Note: the PDK is modified. The flow below ran on ASAP7 with modified .lib files, in which the cells' delays, pin capacitances and power were randomly rescaled. The results are therefore not those of the original ASAP7. The other PDK files (.lef, .gds, wire RC) are unchanged.

### config.mk
export PLATFORM = asap7
export DESIGN_NAME = beat_gen
export DESIGN_NICKNAME = d
export VERILOG_FILES = /design/src/rtl/beat_pkg.sv /design/src/rtl/beat_gen_rise_detect.sv /design/src/rtl/beat_gen.sv
export SDC_FILE = /design/constraint.sdc
export NUM_CORES = 1
export LEC_CHECK = 0
export ABC_AREA = 0
export BC_NLDM_LIB_FILES = /design/modified/asap7sc7p5t_AO_RVT_FF_nldm_211120.lib /design/modified/asap7sc7p5t_INVBUF_RVT_FF_nldm_220122.lib /design/modified/asap7sc7p5t_OA_RVT_FF_nldm_211120.lib /design/modified/asap7sc7p5t_SIMPLE_RVT_FF_nldm_211120.lib /design/modified/asap7sc7p5t_SEQ_RVT_FF_nldm_220123.lib
export BUFFER_PORTS_ARGS = -buffer_cell BUFx2_ASAP7_75t_R
export CORE_MARGIN = 2
export CORE_UTILIZATION = 53
export CORNER = BC
export DETAILED_ROUTE_END_ITERATION = 10
export PLACE_DENSITY = 0.83
export SETUP_SLACK_MARGIN = 20.0
export SYNTH_ARGS = -nofsm -noshare
export SYNTH_HDL_FRONTEND = slang
export SYNTH_SLANG_ARGS = --single-unit
### constraint.sdc
# times in ps, capacitances in fF
create_clock -name t3 -period 220 [get_ports t3]
set_input_delay 22 -clock t3 [delete_from_list [all_inputs] [get_ports t3]]
set_output_delay 22 -clock t3 [all_outputs]
set_load 10 [all_outputs]
### src/rtl/beat_pkg.sv
// Shared types and helpers for the machine-cycle beat generator.
package beat_pkg;

   // Beat sequencer states; W1..W3 map one-to-one onto the beat outputs.
   typedef enum logic [1:0] {
      B_IDLE,
      B_W1,
      B_W2,
      B_W3
   } beat_state_t;

   // Largest beat length the tick counter is designed for.
   localparam int TICKS_MAX = 16;

   // Tick counter width for a given beat length. A floor of 2 keeps the
   // counter at least one bit wide when every beat is a single tick.
   function automatic int tick_width(input int ticks);
      return $clog2((ticks < 2) ? 2 : ticks);
   endfunction

endpackage

### src/rtl/beat_gen_rise_detect.sv
// Single-cycle pulse on a rising edge of a panel switch level.
module rise_detect (
   input  logic clk,
   input  logic rst_n,
   input  logic d,
   output logic pulse
);

   logic d_q;

   // Remember last cycle's level; cleared in reset so a level that is
   // already high when reset lifts reads as a fresh edge.
   always_ff @(posedge clk) begin
      if (!rst_n) d_q <= 1'b0;
      else        d_q <= d;
   end

   assign pulse = d & ~d_q;

endmodule

### src/rtl/beat_gen.sv
// Machine-cycle beat generator driving W1/W2/W3 into the hardwired
// controller. Cycle length follows the controller's short/long requests,
// sequencing starts on a QD press and stops on stop/step at cycle end.
module beat_gen
   import beat_pkg::*;
#(
   parameter int TICKS_PER_BEAT = 1,   // legal range 1..TICKS_MAX
   parameter int CNT_W          = 8
) (
   input  logic             t3,
   input  logic             clr,
   input  logic             qd,
   input  logic             stop,
   input  logic             short,
   input  logic             long,
   input  logic             step,
   output logic             w1,
   output logic             w2,
   output logic             w3,
   output logic             running,
   output logic             beat_end,
   output logic [CNT_W-1:0] cycle_cnt,
   output beat_state_t      dbg_state
);

   localparam int TICK_W = tick_width(TICKS_PER_BEAT);
   localparam logic [TICK_W-1:0] TICK_LAST = TICK_W'(TICKS_PER_BEAT - 1);

   beat_state_t       state;
   logic [TICK_W-1:0] tick;
   logic              start;
   logic              cycle_done;

   // QD press detector; the edge is only acted on from idle.
   rise_detect u_qd_rise (
      .clk   (t3),
      .rst_n (clr),
      .d     (qd),
      .pulse (start)
   );

   // Beat outputs decode straight from the state register: glitch-free
   // and mutually exclusive.
   assign w1        = (state == B_W1);
   assign w2        = (state == B_W2);
   assign w3        = (state == B_W3);
   assign running   = (state != B_IDLE);
   assign beat_end  = running & (tick == TICK_LAST);
   assign dbg_state = state;

   // The machine cycle ends at W1 on short (short beats long when both are
   // set), at W2 unless long, and always at W3. short/long only matter on
   // the last tick of the beat they belong to.
   assign cycle_done = beat_end & (((state == B_W1) &  short) |
                                   ((state == B_W2) & ~long)  |
                                    (state == B_W3));

   // Beat sequencer: tick counting within a beat, beat advance, and the
   // cycle-end decision where stop/step are examined.
   always_ff @(posedge t3) begin
      if (!clr) begin
         state     <= B_IDLE;
         tick      <= '0;
         cycle_cnt <= '0;
      end else if (state == B_IDLE) begin
         tick <= '0;
         if (start) state <= B_W1;
      end else if (!beat_end) begin
         tick <= tick + TICK_W'(1);
      end else begin
         tick <= '0;
         if (cycle_done) begin
            cycle_cnt <= cycle_cnt + CNT_W'(1);
            state     <= (stop | step) ? B_IDLE : B_W1;
         end else if (state == B_W1) begin
            state <= B_W2;
         end else begin
            // Only W2 with long set reaches here.
            state <= B_W3;
         end
      end
   end

endmodule

### asap7_excerpts/config.mk
# Excerpt of asap7/config.mk
# A value set with ?= is a default, which the design's own settings replace.
export DONT_USE_CELLS          = *x1p*_ASAP7* *xp*_ASAP7*
export DONT_USE_CELLS          += SDF* ICG*
export IO_PLACER_H             ?= M4
export IO_PLACER_V             ?= M5
export MIN_ROUTING_LAYER       ?= M2
export MIN_CLK_ROUTING_LAYER   ?= M4
export MAX_ROUTING_LAYER       ?= M7
### asap7_excerpts/tech.lef
# Excerpt of asap7/lef/asap7_tech_1x_201209.lef
LAYER M1
  TYPE ROUTING ;
  DIRECTION VERTICAL ;
  PITCH 0.036 ;
  WIDTH 0.018 ;
END M1
LAYER M2
  TYPE ROUTING ;
  DIRECTION HORIZONTAL ;
  WIDTH 0.018 ;
  PITCH 0.045 0.036 ;
END M2
LAYER M3
  TYPE ROUTING ;
  DIRECTION VERTICAL ;
  PITCH 0.036 ;
  WIDTH 0.018 ;
END M3
LAYER M4
  TYPE ROUTING ;
  DIRECTION HORIZONTAL ;
  PITCH 0.048 ;
  WIDTH 0.024 ;
END M4
LAYER M5
  TYPE ROUTING ;
  DIRECTION VERTICAL ;
  PITCH 0.048 ;
  WIDTH 0.024 ;
END M5
LAYER M6
  TYPE ROUTING ;
  DIRECTION HORIZONTAL ;
  PITCH 0.064 ;
  WIDTH 0.032 ;
END M6
LAYER M7
  TYPE ROUTING ;
  DIRECTION VERTICAL ;
  PITCH 0.064 ;
  WIDTH 0.032 ;
  TYPE ROUTING ;
  DIRECTION VERTICAL ;
END M7
# Excerpt of asap7/lef/asap7sc7p5t_28_R_1x_220121a.lef
SITE asap7sc7p5t
  CLASS CORE ;
  SIZE 0.054 BY 0.270 ;
END asap7sc7p5t
### asap7_excerpts/setRC.tcl
# Excerpt of asap7/setRC.tcl
# kohm/um and fF/um, for estimates until the routed wires are extracted.
set_layer_rc -layer M2 -resistance 4.62311E-02 -capacitance 1.84542E-01
set_layer_rc -layer M3 -resistance 3.63251E-02 -capacitance 1.53955E-01
set_layer_rc -layer M4 -resistance 2.03083E-02 -capacitance 1.89434E-01
set_layer_rc -layer M5 -resistance 1.93005E-02 -capacitance 1.71593E-01
set_layer_rc -layer M6 -resistance 1.18619E-02 -capacitance 1.76146E-01
set_layer_rc -layer M7 -resistance 1.25311E-02 -capacitance 1.47030E-01
set_wire_rc -signal -resistance 3.23151E-02 -capacitance 1.73323E-01
set_wire_rc -clock -resistance 5.13971E-02 -capacitance 1.44549E-01
### asap7_excerpts/modified/cells.lib
/* modified .lib: these are not the original PDK's values */
/* Excerpt of the modified library that the flow read. It holds, for a selection of cell families,
   the type with the most instances after synthesis (run 1). Some cells of the worst setup path
   after layout (run 1) are included. Delay tables are given for some arcs of that path, cut to the
   rows and columns near its slews and loads. The other tables are samples, cut to their first index
   points. All files have the units and conditions of the first. Other cells, attributes and tables
   are omitted. */
/* /design/modified/asap7sc7p5t_AO_RVT_FF_nldm_211120.lib (modified) */
library (asap7sc7p5t_AO_RVT_FF_nldm_211120) {
  delay_model : table_lookup;
  capacitive_load_unit (1,ff);
  leakage_power_unit : "1pW";
  time_unit : "1ps";
  voltage_unit : "1V";
  input_threshold_pct_fall : 50;
  input_threshold_pct_rise : 50;
  nom_voltage : 0.77;
  output_threshold_pct_fall : 50;
  output_threshold_pct_rise : 50;
  slew_lower_threshold_pct_fall : 10;
  slew_lower_threshold_pct_rise : 10;
  slew_upper_threshold_pct_fall : 90;
  slew_upper_threshold_pct_rise : 90;
  lu_table_template (delay_template_7x7_x1) {
    variable_1 : input_net_transition;
    variable_2 : total_output_net_capacitance;
  }
  cell (AO21x1_ASAP7_75t_R) {
    area : 0.08748;
    leakage_power () {
      value : 95.9577;
    }
    pin (Y) {
      direction : output;
      function : "(A1 * A2) + (B)";
      timing () {
        related_pin : "A1";
        timing_sense : positive_unate;
        timing_type : combinational;
        cell_rise (delay_template_7x7_x1) {
          index_1 ("5, 10, 20");
          index_2 ("0.72, 1.44");
          values ( \
            "13.1669, 15.5959", \
            "14.1044, 16.5374", \
            "15.6567, 18.1341" \
          );
        }
      }
    }
    pin (A1) {
      direction : input;
      capacitance : 0.700609;
      rise_capacitance : 0.700609;
      fall_capacitance : 0.691105;
    }
    pin (A2) {
      direction : input;
      capacitance : 0.716615;
      rise_capacitance : 0.716615;
      fall_capacitance : 0.716421;
    }
    pin (B) {
      direction : input;
      capacitance : 0.716943;
      rise_capacitance : 0.708304;
      fall_capacitance : 0.716943;
    }
  }
}
/* /design/modified/asap7sc7p5t_INVBUF_RVT_FF_nldm_220122.lib (modified) */
library (asap7sc7p5t_INVBUF_RVT_FF_nldm_211120) {
  lu_table_template (delay_template_7x7_x1) {
    variable_1 : input_net_transition;
    variable_2 : total_output_net_capacitance;
  }
  cell (BUFx2_ASAP7_75t_R) {
    area : 0.0729;
    pin (Y) {
      direction : output;
      function : "A";
      timing () {
        related_pin : "A";
        timing_sense : positive_unate;
        timing_type : combinational;
        cell_rise (delay_template_7x7_x1) {
          index_1 ("5, 10");
          index_2 ("5.76, 11.52, 23.04");
          values ( \
            "15.2051, 21.3355, 33.3868", \
            "16.4205, 22.5498, 34.5979" \
          );
        }
      }
    }
    pin (A) {
      direction : input;
      capacitance : 0.640517;
      rise_capacitance : 0.640517;
      fall_capacitance : 0.640144;
    }
  }
  cell (BUFx6f_ASAP7_75t_R) {
    area : 0.1458;
    leakage_power () {
      value : 268.758;
    }
    pin (Y) {
      direction : output;
      function : "A";
    }
    pin (A) {
      direction : input;
      capacitance : 1.47981;
      rise_capacitance : 1.47981;
      fall_capacitance : 1.47588;
    }
  }
  cell (INVx1_ASAP7_75t_R) {
    area : 0.04374;
    leakage_power () {
      value : 37.5086;
    }
    pin (Y) {
      direction : output;
      function : "!A";
      timing () {
        related_pin : "A";
        timing_sense : negative_unate;
        timing_type : combinational;
        cell_rise (delay_template_7x7_x1) {
          index_1 ("5, 10");
          index_2 ("0.72, 1.44, 2.88");
          values ( \
            "3.65512, 5.04493, 7.76641", \
            "4.69528, 6.22841, 8.93762" \
          );
        }
      }
    }
    pin (A) {
      direction : input;
      capacitance : 0.635856;
      rise_capacitance : 0.635821;
      fall_capacitance : 0.635856;
    }
  }
}
/* /design/modified/asap7sc7p5t_OA_RVT_FF_nldm_211120.lib (modified) */
library (asap7sc7p5t_OA_RVT_FF_nldm_211120) {
  lu_table_template (delay_template_7x7_x1) {
    variable_1 : input_net_transition;
    variable_2 : total_output_net_capacitance;
  }
  power_lut_template (power_template_7x7_x1) {
    variable_1 : input_transition_time;
    variable_2 : total_output_net_capacitance;
  }
  cell (OA211x2_ASAP7_75t_R) {
    area : 0.11664;
    leakage_power () {
      value : 123.054;
    }
    pin (Y) {
      direction : output;
      function : "(A1 * B * C) + (A2 * B * C)";
      timing () {
        related_pin : "A1";
        timing_sense : positive_unate;
        timing_type : combinational;
        cell_rise (delay_template_7x7_x1) {
          index_1 ("5, 10, 20");
          index_2 ("1.44, 2.88, 5.76");
          values ( \
            "16.8423, 19.3518, 23.4966", \
            "18.0775, 20.5037, 24.6684", \
            "20.4555, 22.9407, 27.0897" \
          );
        }
      }
      internal_power () {
        related_pin : "C";
        when : "(!A1 * A2 * B)";
        rise_power (power_template_7x7_x1) {
          index_1 ("5, 10");
          index_2 ("1.44, 2.88");
          values ( \
            "0.195916, 0.201037", \
            "0.194099, 0.199047" \
          );
        }
      }
    }
    pin (A1) {
      direction : input;
      capacitance : 0.514108;
      rise_capacitance : 0.509807;
      fall_capacitance : 0.514108;
    }
    pin (A2) {
      direction : input;
      capacitance : 0.541898;
      rise_capacitance : 0.541564;
      fall_capacitance : 0.541898;
    }
    pin (B) {
      direction : input;
      capacitance : 0.415166;
      rise_capacitance : 0.415166;
      fall_capacitance : 0.408776;
    }
    pin (C) {
      direction : input;
      capacitance : 0.424898;
      rise_capacitance : 0.424898;
      fall_capacitance : 0.417185;
    }
  }
}
/* /design/modified/asap7sc7p5t_SIMPLE_RVT_FF_nldm_211120.lib (modified) */
library (asap7sc7p5t_SIMPLE_RVT_FF_nldm_250407) {
  lu_table_template (delay_template_7x7) {
    variable_1 : input_net_transition;
    variable_2 : total_output_net_capacitance;
  }
  power_lut_template (power_template_7x7) {
    variable_1 : input_transition_time;
    variable_2 : total_output_net_capacitance;
  }
  cell (AND2x2_ASAP7_75t_R) {
    area : 0.08748;
    cell_leakage_power : 99.6146;
    leakage_power () {
      value : 99.6146;
    }
    pin (Y) {
      direction : output;
      function : "(A * B)";
      timing () {
        related_pin : "B";
        timing_sense : positive_unate;
        timing_type : combinational;
        cell_rise (delay_template_7x7) {
          index_1 ("10, 20, 40, 80");
          index_2 ("1.44, 2.88");
          values ( \
            "16.3275, 18.8781", \
            "19.0475, 21.5967", \
            "22.644, 25.2447", \
            "27.3227, 29.9711" \
          );
        }
      }
      internal_power () {
        related_pin : "B";
        rise_power (power_template_7x7) {
          index_1 ("5, 10, 20");
          index_2 ("1.44, 2.88, 5.76");
          values ( \
            "0.704518, 0.728045, 0.750689", \
            "0.693865, 0.71443, 0.739365", \
            "0.680459, 0.693178, 0.719888" \
          );
        }
      }
    }
    pin (A) {
      direction : input;
      capacitance : 0.678632;
      rise_capacitance : 0.678632;
      fall_capacitance : 0.665083;
    }
    pin (B) {
      direction : input;
      capacitance : 0.692413;
      rise_capacitance : 0.691367;
      fall_capacitance : 0.692413;
    }
  }
  cell (NAND2x1_ASAP7_75t_R) {
    area : 0.08748;
    cell_leakage_power : 78.1344;
    leakage_power () {
      value : 78.1344;
    }
    pin (Y) {
      direction : output;
      function : "(!A) + (!B)";
      timing () {
        related_pin : "A";
        timing_sense : negative_unate;
        timing_type : combinational;
        cell_rise (delay_template_7x7) {
          index_1 ("20, 40, 80");
          index_2 ("0.72, 1.44, 2.88");
          values ( \
            "11.9255, 14.2502, 18.2011", \
            "15.9977, 18.9854, 24.1333", \
            "21.9483, 25.8672, 32.6474" \
          );
        }
      }
    }
    pin (A) {
      direction : input;
      capacitance : 1.3703;
      rise_capacitance : 1.3703;
      fall_capacitance : 1.32754;
    }
    pin (B) {
      direction : input;
      capacitance : 1.3723;
      rise_capacitance : 1.37025;
      fall_capacitance : 1.3723;
    }
  }
  cell (NOR2x1_ASAP7_75t_R) {
    area : 0.08748;
    cell_leakage_power : 51.8364;
    leakage_power () {
      value : 51.8364;
    }
    pin (Y) {
      direction : output;
      function : "(!A * !B)";
      timing () {
        related_pin : "A";
        timing_sense : negative_unate;
        timing_type : combinational;
        cell_rise (delay_template_7x7) {
          index_1 ("5, 10, 20");
          index_2 ("0.72, 1.44, 2.88");
          values ( \
            "7.48223, 9.5654, 13.6398", \
            "8.8262, 10.9759, 15.0707", \
            "10.5577, 13.1207, 17.6706" \
          );
        }
      }
    }
    pin (A) {
      direction : input;
      capacitance : 1.26375;
      rise_capacitance : 1.22119;
      fall_capacitance : 1.26375;
    }
    pin (B) {
      direction : input;
      capacitance : 1.28086;
      rise_capacitance : 1.28086;
      fall_capacitance : 1.27859;
    }
  }
  cell (OR4x1_ASAP7_75t_R) {
    area : 0.10206;
    cell_leakage_power : 99.7035;
    leakage_power () {
      value : 99.7035;
    }
    pin (Y) {
      direction : output;
      function : "(A) + (B) + (C) + (D)";
      timing () {
        related_pin : "A";
        timing_sense : positive_unate;
        timing_type : combinational;
        cell_rise (delay_template_7x7) {
          index_1 ("5, 10, 20");
          index_2 ("0.72, 1.44, 2.88");
          values ( \
            "9.26357, 11.1763, 14.7633", \
            "10.5872, 12.5022, 16.0997", \
            "12.4117, 14.3649, 17.9931" \
          );
        }
      }
    }
    pin (A) {
      direction : input;
      capacitance : 0.643791;
      rise_capacitance : 0.643791;
      fall_capacitance : 0.642272;
    }
    pin (B) {
      direction : input;
      capacitance : 0.601372;
      rise_capacitance : 0.590101;
      fall_capacitance : 0.601372;
    }
    pin (C) {
      direction : input;
      capacitance : 0.600087;
      rise_capacitance : 0.587673;
      fall_capacitance : 0.600087;
    }
    pin (D) {
      direction : input;
      capacitance : 0.617834;
      rise_capacitance : 0.604337;
      fall_capacitance : 0.617834;
    }
  }
  cell (TIELOx1_ASAP7_75t_R) {
    area : 0.04374;
    cell_leakage_power : 1.22086;
    leakage_power () {
      value : 1.22086;
    }
    pin (L) {
      direction : output;
      function : "0";
    }
  }
  cell (XNOR2x1_ASAP7_75t_R) {
    area : 0.17496;
    cell_leakage_power : 218.25;
    leakage_power () {
      value : 218.25;
    }
    pin (Y) {
      direction : output;
      function : "(A * B) + (!A * !B)";
      timing () {
        related_pin : "A";
        timing_sense : non_unate;
        timing_type : combinational;
        cell_rise (delay_template_7x7) {
          index_1 ("5, 10");
          index_2 ("0.72, 1.44, 2.88");
          values ( \
            "6.89446, 8.73668, 12.2767", \
            "8.35284, 10.1603, 13.6975" \
          );
        }
      }
    }
    pin (A) {
      direction : input;
      capacitance : 1.6476;
      rise_capacitance : 1.60385;
      fall_capacitance : 1.6476;
    }
    pin (B) {
      direction : input;
      capacitance : 1.66526;
      rise_capacitance : 1.65125;
      fall_capacitance : 1.66526;
    }
  }
}
/* /design/modified/asap7sc7p5t_SEQ_RVT_FF_nldm_220123.lib (modified) */
library (asap7sc7p5t_SEQ_RVT_FF_nldm_220123) {
  lu_table_template (delay_template_7x7) {
    variable_1 : input_net_transition;
    variable_2 : total_output_net_capacitance;
  }
  power_lut_template (passive_power_template_7x1) {
    variable_1 : input_transition_time;
  }
  cell (DFFHQNx1_ASAP7_75t_R) {
    area : 0.2916;
    leakage_power () {
      value : 102.475;
    }
    pin (QN) {
      direction : output;
      function : "IQN";
      timing () {
        related_pin : "CLK";
        timing_sense : non_unate;
        timing_type : rising_edge;
        cell_fall (delay_template_7x7) {
          index_1 ("10, 20");
          index_2 ("2.88, 5.76, 11.52");
          values ( \
            "28.4427, 34.2896, 44.0332", \
            "30.2312, 36.0801, 45.8436" \
          );
        }
      }
    }
    pin (CLK) {
      direction : input;
      capacitance : 0.553331;
      rise_capacitance : 0.548496;
      fall_capacitance : 0.553331;
      internal_power () {
        when : "(!D * !QN)";
        fall_power (passive_power_template_7x1) {
          index_1 ("5, 10");
          values ( \
            "0.598549, 0.593718" \
          );
        }
      }
    }
    pin (D) {
      direction : input;
      capacitance : 0.658631;
      rise_capacitance : 0.658631;
      fall_capacitance : 0.656411;
    }
    ff (IQN,IQNN) {
      clocked_on : "CLK";
      next_state : "!D";
    }
  }
}
# results with the modified .lib
== Use of the excerpt's cells after synthesis (run 1) ==
{| class="wikitable"
|+ Instances and area
! cell type !! number !! total area (um^2)
|-
| DFFHQNx1 || 12 || 3.499
|-
| INVx1 || 9 || 0.394
|-
| AND2x2 || 5 || 0.437
|-
| NOR2x1 || 5 || 0.437
|-
| OA211x2 || 4 || 0.467
|-
| AO21x1 || 3 || 0.262
|-
| BUFx6f || 2 || 0.292
|-
| OR4x1 || 2 || 0.204
|-
| NAND2x1 || 2 || 0.175
|-
| XNOR2x1 || 1 || 0.175
|-
| BUFx2 || 1 || 0.073
|-
| TIELOx1 || 1 || 0.044
|-
| other types (14) || 22 || 2.406
|-
| total || 69 || 8.865
|}

== Worst setup path after layout (run 1), arc by arc ==
Extracted parasitics: loads include the wires, and delays are computed at the effective capacitance, not at the whole load.

* Path type: register to output
* Clock arrival at the launching flip-flop: 23.5 ps

{| class="wikitable"
|+ Arc by arc
! cell type !! pins !! edges !! input wire delay (ps) !! input transition (ps) !! fanout !! load capacitance (fF) !! arc delay (ps)
|-
| DFFHQNx1 || CLK->QN || rise->fall || 0.0 || 12.6 || 7 || 10.30 || 42.2
|-
| NAND2x1 || A->Y || fall->rise || 0.2 || 41.5 || 2 || 1.43 || 19.2
|-
| AND2x2 || B->Y || rise->rise || 0.1 || 20.6 || 2 || 1.35 || 19.0
|-
| BUFx2 || A->Y || rise->rise || 0.1 || 8.5 || 1 || 10.41 || 20.1
|}

* Arrival time: 125.9 ps
* Data required time: 198.0 ps
* Slack: 72.1 ps

# results with the modified .lib
==> results of run 1 <==
-- layout by cell type, fill, tap and decap left out, drive strengths merged --
cell and count:
AND2 5, AND3 5, AND4 2, AO21 3
AO31 1, AOI21 1, BUF 24, DFFHQN 12
INV 12, NAND2 2, NOR2 5, NOR3 1
OA21 1, OA211 4, OAI21 4, OR2 1
OR3 3, OR4 2, TIELO 1, XNOR2 1
-- where the power goes --
part	internal [mW]	switching [mW]
clock network	0.0150	0.0274
registers	0.0706	0.00631
logic	0.0169	0.0326
-- cell type report --
| cell class | count | area, µm² |
|---|---|---|
| repair buffers | 21 | 1.53 |
| flip-flops and latches | 12 | 3.50 |
| clock buffers | 3 | 0.219 |
| inverters | 12 | 0.642 |
| tie cells | 1 | 0.0437 |
| multi-input cells | 41 | 4.32 |
| fillers | 90 | 4.04 |
| well taps | 28 | 0.816 |
-- synthesized netlist by cell type (all sizes together), types with 3 or more instances --
cell	number	area, µm²
OR3	3	0.277
BUF	3	0.365
AND3	5	0.481
OAI21	4	0.467
OA211	4	0.467
NOR2	5	0.437
AND2	5	0.437
DFFHQN	12	3.50
INV	12	0.642
AO21	3	0.262
-- state kept, by name (all words and copies together) (netlist names) --
| name | cells |
|---|---|
| dbg_state | 2 |
| cycle_cnt | 8 |
| tick | 1 |
| u_qd_rise.d_q | 1 |
-- layer usage --
layer	global-route usage	vias to the layer above
M4	0.0252	16
M1	-	266
M7	0	-
M2	0.0630	332
M3	0.0612	39
M6	0	0
M5	0.0199	0
-- worst max-delay path, stage by stage, from the launching register on --
cell	delay (ps)
DFFHQNx1	42
NAND2x1	19
AND2x2	19
BUFx2	20
-- how the worst max path moves through the flow --
stage,start,end,slack (ps),cells past startpoint
6_report,dbg_state[0],beat_end,72,3
2_1_floorplan,dbg_state[1],cycle_cnt[7],72,6
3_5_place_dp,cycle_cnt[0],cycle_cnt[7],73,5
4_1_cts,dbg_state[0],beat_end,72,3
5_1_grt,dbg_state[0],beat_end,67,3
3_3_place_gp,cycle_cnt[0],cycle_cnt[7],73,5
-- kinds of logic after synthesis --
kind of cell    after synthesis  share of synthesized area
simple gates                 26                      0.281
buf+inv                      15                      0.113
compound gates               14                      0.186
flops                        12                      0.395
xor+xnor                      1                     0.0197
other cells                   1                    0.00493
-- metrics by stage --
stage	area, µm²	util	setup slack, ps	hold slack, ps
finish	11.1	0.733	72.1	13.9
global route	11.1	0.733	67.3	13.3
CTS	11.1	0.733	71.7	13.7
detailed placement	10.8	0.718	72.9	34.6
global placement	10.8	0.718	73.4	34.2
floorplan	8.86	-	72.0	23.8
==> run summary, run 1 <==
element type at the critical path end: output pin
M2 layer wirelength in the final routing: 61 µm
synthesized area divided by synthesized cell count: 0.128 µm²
Worst R2R Start: cycle_cnt[0]
insertion delay to the later sink of the worst-skew pair: 24 ps
hold buffer count at cts: 0
relative slew slack: 0.855
count of port buffers added during placement: 21
post-cts resize count: 0
post-detailed-route count of antenna-violating nets: 0
critical hold path startpoint: qd
post-synthesis instance area: 8.87 µm²
leakage power: 6.72 nW
worst hold path cell count: 2
max-slew violations: 0
Die ar.: 65.4 µm²
length in cells of the worst reg-to-reg path: 5
Worst R2R End: cycle_cnt[7]
Worst-path clk slew: 13 ps
data arrival time of the worst path: 126 ps
Layout Skew: 1.16 ps
critical path data required time: 198 ps
ANT cells: 0
total M3 wirelength after detailed routing: 78 µm
class of the most critical setup path: register to output pin
fin crit share: 0.672
post-CTS setup buffers: 0
Die H: 8.09 µm
non-filler cells in the finished layout: 118
starting density of the core: 0.587
TritonCTS clock tree: done
Top-Level Pins: 22
number of sinks handled by clock tree synthesis: 12
global routing usage summed across all routing layers: 0.0342
crit path time final: 148 ps
worst reg-to-reg setup slack: 76 ps
number of vias per cell after detailed routing: 5.53
overall routed net length: 173 µm
highest metal layer used by the detailed router: M5
drc violations: 0
number of nets produced by synthesis: 76
PwrDens: 15300 nW/µm²
accumulated negative setup slack: 0 ps
number of hold-slack violations in the final timing report: 0
share of final-layout standard cells stronger than drive strength 1: 0.500
drt pass-1 iters: 2
peak supply drop: 4170 µV
number of cells in the design after placement: 115
max-cap violation count: 0
register bit total from synthesis: 12
sequential fraction of the synthesis area: 0.395
total CTS buffers: 3
worst hold path endpoint: u_qd_rise.d_q
library cells used by synthesis: 26
Critical Path Fanout Max: 7
global-route wire length before repair: 281 µm
number of levels in the clock H-tree: 1
vias in the first global route: 605
area added between synthesis and finish: 24.8%
number of endpoints failing setup at the final stage: 0
count of routing violations after the opening detailed-route iteration: 14
dominant synthesized flop cell: DFFHQNx1
Chip Width: 8.09 µm
clock root buffer: BUFx2
vias post-DR: 653
final RePlAce weighted congestion: 0.505
instance count of the mapped netlist: 69
maximum number of pins on one net before global-route repair: 12
pin slew with the least headroom to its limit: 46.4 ps
average routed wire per standard cell: 1.47 µm
fmax: 6760 MHz
overall power of the completed layout: 0.169 mW
setup repair after global routing missed its margin: false
sum of net half-perimeters after detailed placement: 142 µm
ys async rst share: 0
synth warn: 1
worst hold path type: input pin to register
number of nets in the final layout: 99
critical path launch point type: register
standard-cell rows: 14
amount of wire on M4 after detailed routing: 21 µm
run status: finished clean
largest buffer count on any clock path: 2
Placeable Area: 15.1 µm²
overall overflow remaining after global route: 0
No activity file was read; power rests on OpenSTA's default activity.
==> inputs of run 2 (changes only) <==
--- a/config.mk
+++ b/config.mk
@@ -5,14 +5,14 @@
 export SDC_FILE = /design/constraint.sdc
 export NUM_CORES = 1
 export LEC_CHECK = 0
-export ABC_AREA = 0
+export ABC_AREA = 1
 export BC_NLDM_LIB_FILES = /design/modified/asap7sc7p5t_AO_RVT_FF_nldm_211120.lib /design/modified/asap7sc7p5t_INVBUF_RVT_FF_nldm_220122.lib /design/modified/asap7sc7p5t_OA_RVT_FF_nldm_211120.lib /design/modified/asap7sc7p5t_SIMPLE_RVT_FF_nldm_211120.lib /design/modified/asap7sc7p5t_SEQ_RVT_FF_nldm_220123.lib
 export BUFFER_PORTS_ARGS = -buffer_cell BUFx2_ASAP7_75t_R
 export CORE_MARGIN = 2
-export CORE_UTILIZATION = 53
+export CORE_UTILIZATION = 51
 export CORNER = BC
 export DETAILED_ROUTE_END_ITERATION = 10
-export PLACE_DENSITY = 0.83
+export PLACE_DENSITY = 0.79
 export SETUP_SLACK_MARGIN = 20.0
 export SYNTH_ARGS = -nofsm -noshare
 export SYNTH_HDL_FRONTEND = slang
==> constraint.sdc (replaced) <==
# times in ps, capacitances in fF
create_clock -name t3 -period 149 [get_ports t3]
set_input_delay 14.9 -clock t3 [delete_from_list [all_inputs] [get_ports t3]]
set_output_delay 14.9 -clock t3 [all_outputs]
set_load 10 [all_outputs]
# results with the modified .lib
==> run 2 against run 1 <==
- combinational power up 87%
- die area up 9.2%
- utilization up 5.3 points
- first-iteration DRC count down 21%
- via count up 9.3%
==> run summary, run 2 <==
global routing usage summed across all routing layers: 0.0371 (+0.00290)
share of final-layout standard cells stronger than drive strength 1: 0.504 (+0.00435)
max-slew violations: 0 (unchanged)
number of vias per cell after detailed routing: 4.92 (-11%)
cell type with the largest total area after synthesis: DFFHQNx1
maximum number of pins on one net before global-route repair: 12 (unchanged)
dominant synthesized flop cell: DFFHQNx1
standard-cell rows: 15 (+1)
ANT cells: 0 (unchanged)
hold buffer count at cts: 0 (unchanged)
CP max stage cell: DFFHQNx2
Die ar.: 71.4 µm² (+9.2%)
fmax: 7730 MHz
largest buffer count on any clock path: 2 (unchanged)
synth warn: 1 (unchanged)
stage delay of the slowest cell on the critical path: 36 ps (-6 ps)
amount of wire on M4 after detailed routing: 22 µm (+4.8%)
Placeable Area: 17.7 µm² (+17%)
register bit total from synthesis: 12 (unchanged)
cell types occupying the most area after synthesis: DFFHQNx1, OAI21x1, NAND2x1
TritonCTS clock tree: done
overall overflow remaining after global route: 0 (unchanged)
highest metal layer used by the detailed router: M5
setup repair after global routing missed its margin: true
Worst Hold Margin: 4.11 ps (-9.77 ps)
Layout Skew: 1.36 ps (+0.192 ps)
post-detailed-route count of antenna-violating nets: 0 (unchanged)
ys async rst share: 0 (unchanged)
element type at the critical path end: register
PwrDens: 21200 nW/µm² (+39%)
drt pass-1 iters: 2 (unchanged)
sequential cell fraction of total power: 0.376 (-0.079)
flip-flop count of the largest register after layout: 8 (unchanged)
peak supply drop: 7870 µV (+88%)
final RePlAce weighted congestion: 0.503 (-0.38%)
non-filler cells in the finished layout: 145 (+23%)
fin crit share: 0.868
cells along the critical path: NAND2x2, NAND2x2, INVx4, OAI21x1, BUFx6f, OR4x1, INVx2, NOR2x2
class of the most critical setup path: register to register
Die H: 8.45 µm (+4.5%)
clock root buffer: BUFx2
starting density of the core: 0.570 (-0.0165)
max-cap violation count: 0 (unchanged)
number of sinks handled by clock tree synthesis: 12 (unchanged)
sum of net half-perimeters after detailed placement: 165 µm (+16%)
insertion delay to the later sink of the worst-skew pair: 24 ps (about the same)
instance count of the mapped netlist: 84 (+22%)
critical path data required time: 173 ps (-25 ps)
most common library cell in the layout ignoring fill and taps: BUFx2
most used cells in the layout excluding fill and tap cells: BUFx2, INVx1, OAI21x1, BUFx3, DFFHQNx1
Crit. Startpoint: dbg_state[1]
number of levels in the clock H-tree: 1 (unchanged)
area added between synthesis and finish: 37.7%
cell types with the highest counts after synthesis: INVx1, DFFHQNx1, OAI21x1, NAND2x1, NOR2x1
overall routed net length: 200 µm (+16%)
fraction of power spent switching nets: 0.395 (+0.00193)
cell area after layout: 13.9 µm² (+26%)
critical path launch point type: register
fraction of power consumed by the clock network: 0.310 (+0.058)
Worst R2R Start: dbg_state[1]
worst hold path type: input pin to register
number of nets produced by synthesis: 91 (+20%)
cell internal pwr: 0.179 mW (+74%)
switching power total: 0.117 mW (+76%)
leakage power: 9.13 nW (+36%)
total CTS buffers: 3 (unchanged)
vias post-DR: 714 (+9.3%)
Critical Path Fanout Max: 7 (unchanged)
drc violations: 0 (unchanged)
average routed wire per standard cell: 1.38 µm (-5.9%)
cell seen most often among critical-path stages: NAND2x2
crit path time final: 129 ps
relative slew slack: 0.871 (+0.0162)
pin slew with the least headroom to its limit: 41.2 ps (-5.18 ps)
count of routing violations after the opening detailed-route iteration: 11 (-3)
run status: finished clean
number of cells in the design after placement: 135 (+17%)
Top-Level Pins: 22 (unchanged)
count of port buffers added during placement: 21 (unchanged)
global-route wire length before repair: 331 µm (+18%)
M2 layer wirelength in the final routing: 70 µm (+15%)
data arrival time of the worst path: 153 ps (+27 ps)
number of hold-slack violations in the final timing report: 0 (unchanged)
critical hold path startpoint: qd
overall power of the completed layout: 0.295 mW (+75%)
number of endpoints failing setup at the final stage: 0 (unchanged)
post-synthesis instance area: 10.1 µm² (+14%)
sequential fraction of the synthesis area: 0.346 (-0.0484)
accumulated negative setup slack: 0 ps (unchanged)
library cells used by synthesis: 23 (-12%)
post-synth top area share: 0.346 (-0.0484)
synthesized area divided by synthesized cell count: 0.120 µm² (-6.4%)
part of the total power dissipated in combinational logic: 0.314 (+0.021)
dominant cell by count in the synthesized netlist: INVx1
most flop-heavy register: cycle_cnt
placed instance area: 12.7 µm² (+17%)
number of nets in the final layout: 123 (+24%)
total M3 wirelength after detailed routing: 97 µm (+24%)
vias in the first global route: 739 (+22%)
Worst-path clk slew: 14 ps (+2 ps)
Chip Width: 8.45 µm (+4.5%)
-- run 2: cell types whose count changed after synthesis, sizes merged, moves of 2 or more --
cell   previous run  this run
AND2              5         3
AND3              5         3
AO21              3         0
AOI21             1         3
INV              12        20
NAND2             2        10
NOR2              5         9
OA211             4         1
OAI21             4        10
OR3               3         0
-- run 2: critical path: cells and delay by family (launching register included) --
| family | cells | cell delay [ps] |
|---|---|---|
| AO/OA/AOI/OAI | 1 | 11 |
| buffers and inverters | 3 | 26 |
| flip-flops | 1 | 36 |
| AND/OR/NAND/NOR | 4 | 53 |
-- run 2: kinds of logic after synthesis --
family                 count (synthesis)  share of synthesized area
AO/OA/AOI/OAI                         15                      0.176
XOR/XNOR                               1                     0.0159
buffers and inverters                 24                      0.146
flip-flops                            12                      0.346
other                                  1                    0.00433
AND/OR/NAND/NOR                       31                      0.312
-- run 2: timing repair --
action                                 in CTS  in global routing
setup buffers                               4                  2
endpoints found under the hold margin       0                  0
setup endpoints to repair                   8                  8
gates resized for setup                     2                  5
pin swaps                                   0                  3
-- run 2: layout make-up --
cell class	count	area, µm²
timing repair buffer	31	2.55
inverter	20	0.977
clock buffer	4	0.394
tie	1	0.0437
tap	30	0.875
fill	99	3.81
sequential	12	3.54
multi-input combinational	47	5.53
-- run 2: power groups by stage --
stage	registers (mW)	clock network, mW	logic (mW)
global placement	0.115	0	0.0839
detailed placement	0.115	0	0.0845
floorplan	0.110	0	0.0783
finish	0.111	0.0915	0.0926
global route	0.111	0.0986	0.0961
CTS	0.111	0.0922	0.0903
-- run 2: final timing paths --
check                        to  cells after the start  slack [ps]
hold reg to reg    cycle_cnt[4]                      1          30
setup / recovery   cycle_cnt[7]                      8          20
hold / removal    u_qd_rise.d_q                      3           4
setup reg to reg   cycle_cnt[7]                      8          20
-- run 2: metal layers --
| metal | up-vias | global-route usage |
|---|---|---|
| M1 | 312 | - |
| M6 | 0 | 0 |
| M3 | 32 | 0.0726 |
| M5 | 0 | 0.0161 |
| M7 | - | 0 |
| M2 | 358 | 0.0681 |
| M4 | 12 | 0.0254 |
-- run 2: metrics by stage --
| step | util | setup slack, ps |
|---|---|---|
| CTS | 0.765 | 19.3 |
| floorplan | - | 0.00985 |
| detailed placement | 0.715 | 3.67 |
| finish | 0.785 | 19.7 |
| global route | 0.785 | 16.0 |
| global placement | 0.715 | 6.34 |
==> inputs of run 3 (changes only) <==
--- a/config.mk
+++ b/config.mk
@@ -8,9 +8,12 @@
 export ABC_AREA = 1
 export BC_NLDM_LIB_FILES = /design/modified/asap7sc7p5t_AO_RVT_FF_nldm_211120.lib /design/modified/asap7sc7p5t_INVBUF_RVT_FF_nldm_220122.lib /design/modified/asap7sc7p5t_OA_RVT_FF_nldm_211120.lib /design/modified/asap7sc7p5t_SIMPLE_RVT_FF_nldm_211120.lib /design/modified/asap7sc7p5t_SEQ_RVT_FF_nldm_220123.lib
 export BUFFER_PORTS_ARGS = -buffer_cell BUFx2_ASAP7_75t_R
+export CELL_PAD_IN_SITES_DETAIL_PLACEMENT = 1
+export CELL_PAD_IN_SITES_GLOBAL_PLACEMENT = 1
 export CORE_MARGIN = 2
-export CORE_UTILIZATION = 51
+export CORE_UTILIZATION = 39
 export CORNER = BC
+export CTS_CLUSTER_DIAMETER = 40
 export DETAILED_ROUTE_END_ITERATION = 10
 export PLACE_DENSITY = 0.79
 export SETUP_SLACK_MARGIN = 20.0
# results with the modified .lib
==> run 3 against run 2 <==
- flip-flop and latch count stayed put
- hold slack worse by 0.24 ps
- utilization is 22 points lower
==> run summary, run 3 (synthesis gave the netlist of run 2 again) <==
PwrDens: 21600 nW/µm² (+1.8%)
worst hold path endpoint: u_qd_rise.d_q
drc violations: 0 (unchanged)
fraction of power consumed by the clock network: 0.314 (+0.004)
leakage power: 8.54 nW (-6.4%)
ANT cells: 0 (unchanged)
post-detailed-route count of antenna-violating nets: 0 (unchanged)
vias in the first global route: 801 (+8.4%)
fin crit share: 0.897 (+0.0286)
share of the core filled with cells: 0.565 (-0.221)
sum of net half-perimeters after detailed placement: 181 µm (+9.7%)
worst hold path type: input pin to register
clock root buffer: BUFx2
crit path time final: 134 ps (+4.26 ps)
relative slew slack: 0.850 (-0.0210)
number of buffers and inverters on the critical path: 3 (unchanged)
cell seen most often among critical-path stages: NAND2x2
most flop-heavy register: cycle_cnt
fmax: 7490 MHz (-3.2%)
least setup slack across all paths after layout: 15.4 ps (-4.26 ps)
worst hold path cell count: 3 (unchanged)
flip-flop count of the largest register after layout: 8 (unchanged)
global-route wire length before repair: 387 µm (+17%)
Worst R2R Start: dbg_state[1]
Top-Level Pins: 22 (unchanged)
count of routing violations after the opening detailed-route iteration: 13 (+2)
number of endpoints failing setup at the final stage: 0 (unchanged)
number of sinks handled by clock tree synthesis: 12 (unchanged)
global routing usage summed across all routing layers: 0.0382 (+0.00109)
cells along the critical path: NAND2x2, NAND2x2, INVx4, OAI21x1, BUFx3, OR4x1, INVx2, NOR2x2
switching power total: 0.119 mW (+1.8%)
number of hold-slack violations in the final timing report: 0 (unchanged)
critical path launch point type: register
TritonCTS clock tree: done
worst reg-to-reg setup slack: 15 ps (-4 ps)
final RePlAce weighted congestion: 0.471 (-6.4%)
data arrival time of the worst path: 157 ps (+4 ps)
overall routed net length: 234 µm (+17%)
average routed wire per standard cell: 1.55 µm (+12%)
class of the most critical setup path: register to register
pin slew with the least headroom to its limit: 48.0 ps (+6.72 ps)
peak supply drop: 6990 µV (-11%)
Layout Skew: 1.49 ps (+0.130 ps)
insertion delay to the later sink of the worst-skew pair: 25 ps (about the same)
Die H: 9.09 µm (+7.5%)
overall overflow remaining after global route: 0 (unchanged)
setup slack after placement: 6.58 ps (+2.91 ps)
setup repair after global routing missed its margin: true
maximum number of pins on one net before global-route repair: 12 (unchanged)
total CTS buffers: 3 (unchanged)
Crit. Startpoint: dbg_state[1]
max-slew violations: 0 (unchanged)
Worst Hold Margin: 3.87 ps (-0.240 ps)
number of nets in the final layout: 123 (unchanged)
Chip Width: 9.09 µm (+7.5%)
fraction of power spent switching nets: 0.399 (+0.00388)
sequential cell fraction of total power: 0.375 (about the same)
share of final-layout standard cells stronger than drive strength 1: 0.478 (-0.0261)
cell family contributing the most delay on the critical path: simple AND/OR/NAND/NOR gates
area added between synthesis and finish: 36.4%
hold buffer count at cts: 0 (unchanged)
run status: finished clean
accumulated negative setup slack: 0 ps (unchanged)
critical path data required time: 172 ps (about the same)
Placeable Area: 24.4 µm² (+38%)
Critical Path Fanout Max: 6 (-1)
most common library cell in the layout ignoring fill and taps: BUFx2
starting density of the core: 0.414 (-0.156)
vias post-DR: 755 (+5.7%)
standard-cell rows: 18 (+3)
largest buffer count on any clock path: 2 (unchanged)
element type at the critical path end: register
cell internal pwr: 0.179 mW (+0.17%)
Die ar.: 82.6 µm² (+16%)
drt pass-1 iters: 2 (unchanged)
max-cap violation count: 0 (unchanged)
CP max stage cell: DFFHQNx2
most used cells in the layout excluding fill and tap cells: BUFx2, INVx1, DFFHQNx1
critical hold path startpoint: qd
Worst R2R End: cycle_cnt[7]
number of vias per cell after detailed routing: 5.00 (+1.5%)
length in cells of the worst reg-to-reg path: 8 (unchanged)
count of port buffers added during placement: 21 (unchanged)
part of the total power dissipated in combinational logic: 0.311 (-0.003)
stage delay of the slowest cell on the critical path: 38 ps (+2 ps)
Worst-path clk slew: 15 ps (about the same)
number of levels in the clock H-tree: 1 (unchanged)
## run 3: changes by cell type in the layout (fill, tap and decap cells not counted)
cell      delta
BUFx2        +2
BUFx6f       -2
DFFHQNx1     +2
DFFHQNx2     -2
NOR3x1       +1
NOR3x2       -1
## run 3: worst min-delay path, stage by stage
cell,delay [ps]
BUFx2,10
NAND2x1,8
INVx1,4
## run 3: metal layers
| metal | up-vias | wire length [µm] | global-route usage |
|---|---|---|---|
| M1 | 313 | - | - |
| M2 | 393 | 76 | 0.0618 |
| M3 | 32 | 127 | 0.0913 |
| M4 | 17 | 15 | 0.0189 |
| M5 | 0 | 14 | 0.0114 |
| M6 | 0 | 0 | 0 |
| M7 | - | 0 | 0 |
## run 3: timing repair
item,CTS,global route
setup endpoints to repair,8,9
resized for setup,1,0
setup buffers,5,1
pin swaps,1,0
## run 3: how the worst max path moves through the flow
| stage | end | slack (ps) | cells after the start |
|---|---|---|---|
| 2_1_floorplan | cycle_cnt[7] | 0.01 | 9 |
| 3_3_place_gp | cycle_cnt[7] | 8 | 8 |
| 3_5_place_dp | cycle_cnt[7] | 7 | 8 |
| 4_1_cts | cycle_cnt[7] | 17 | 8 |
| 5_1_grt | cycle_cnt[7] | 10 | 8 |
| 6_report | cycle_cnt[7] | 15 | 8 |
## run 3: area by class of cell
| class | count | area, µm² |
|---|---|---|
| Fill cell | 195 | 10.6 |
| Multi-Input combinational cell | 47 | 5.39 |
| Sequential cell | 12 | 3.51 |
| Timing Repair Buffer | 31 | 2.41 |
| Tap cell | 36 | 1.05 |
| Inverter | 20 | 0.977 |
| Clock buffer | 4 | 0.394 |
| Tie cell | 1 | 0.0437 |
## run 3: through the flow
stage	power [mW]	instances	cell area [µm²]
final	0.297	151	13.8
after global routing	0.307	151	13.8
after CTS	0.297	150	13.7
after detailed placement	0.200	141	12.8
after global placement	0.199	141	12.8
after floorplan	0.188	84	10.4
## run 3: power groups by stage
| stage | Combinational (mW) | Sequential (mW) | Clock (mW) |
|---|---|---|---|
| after floorplan | 0.0783 | 0.110 | 0 |
| after global placement | 0.0845 | 0.115 | 0 |
| after detailed placement | 0.0853 | 0.115 | 0 |
| after CTS | 0.0914 | 0.112 | 0.0937 |
| after global routing | 0.0965 | 0.112 | 0.0985 |
| final | 0.0926 | 0.112 | 0.0933 |
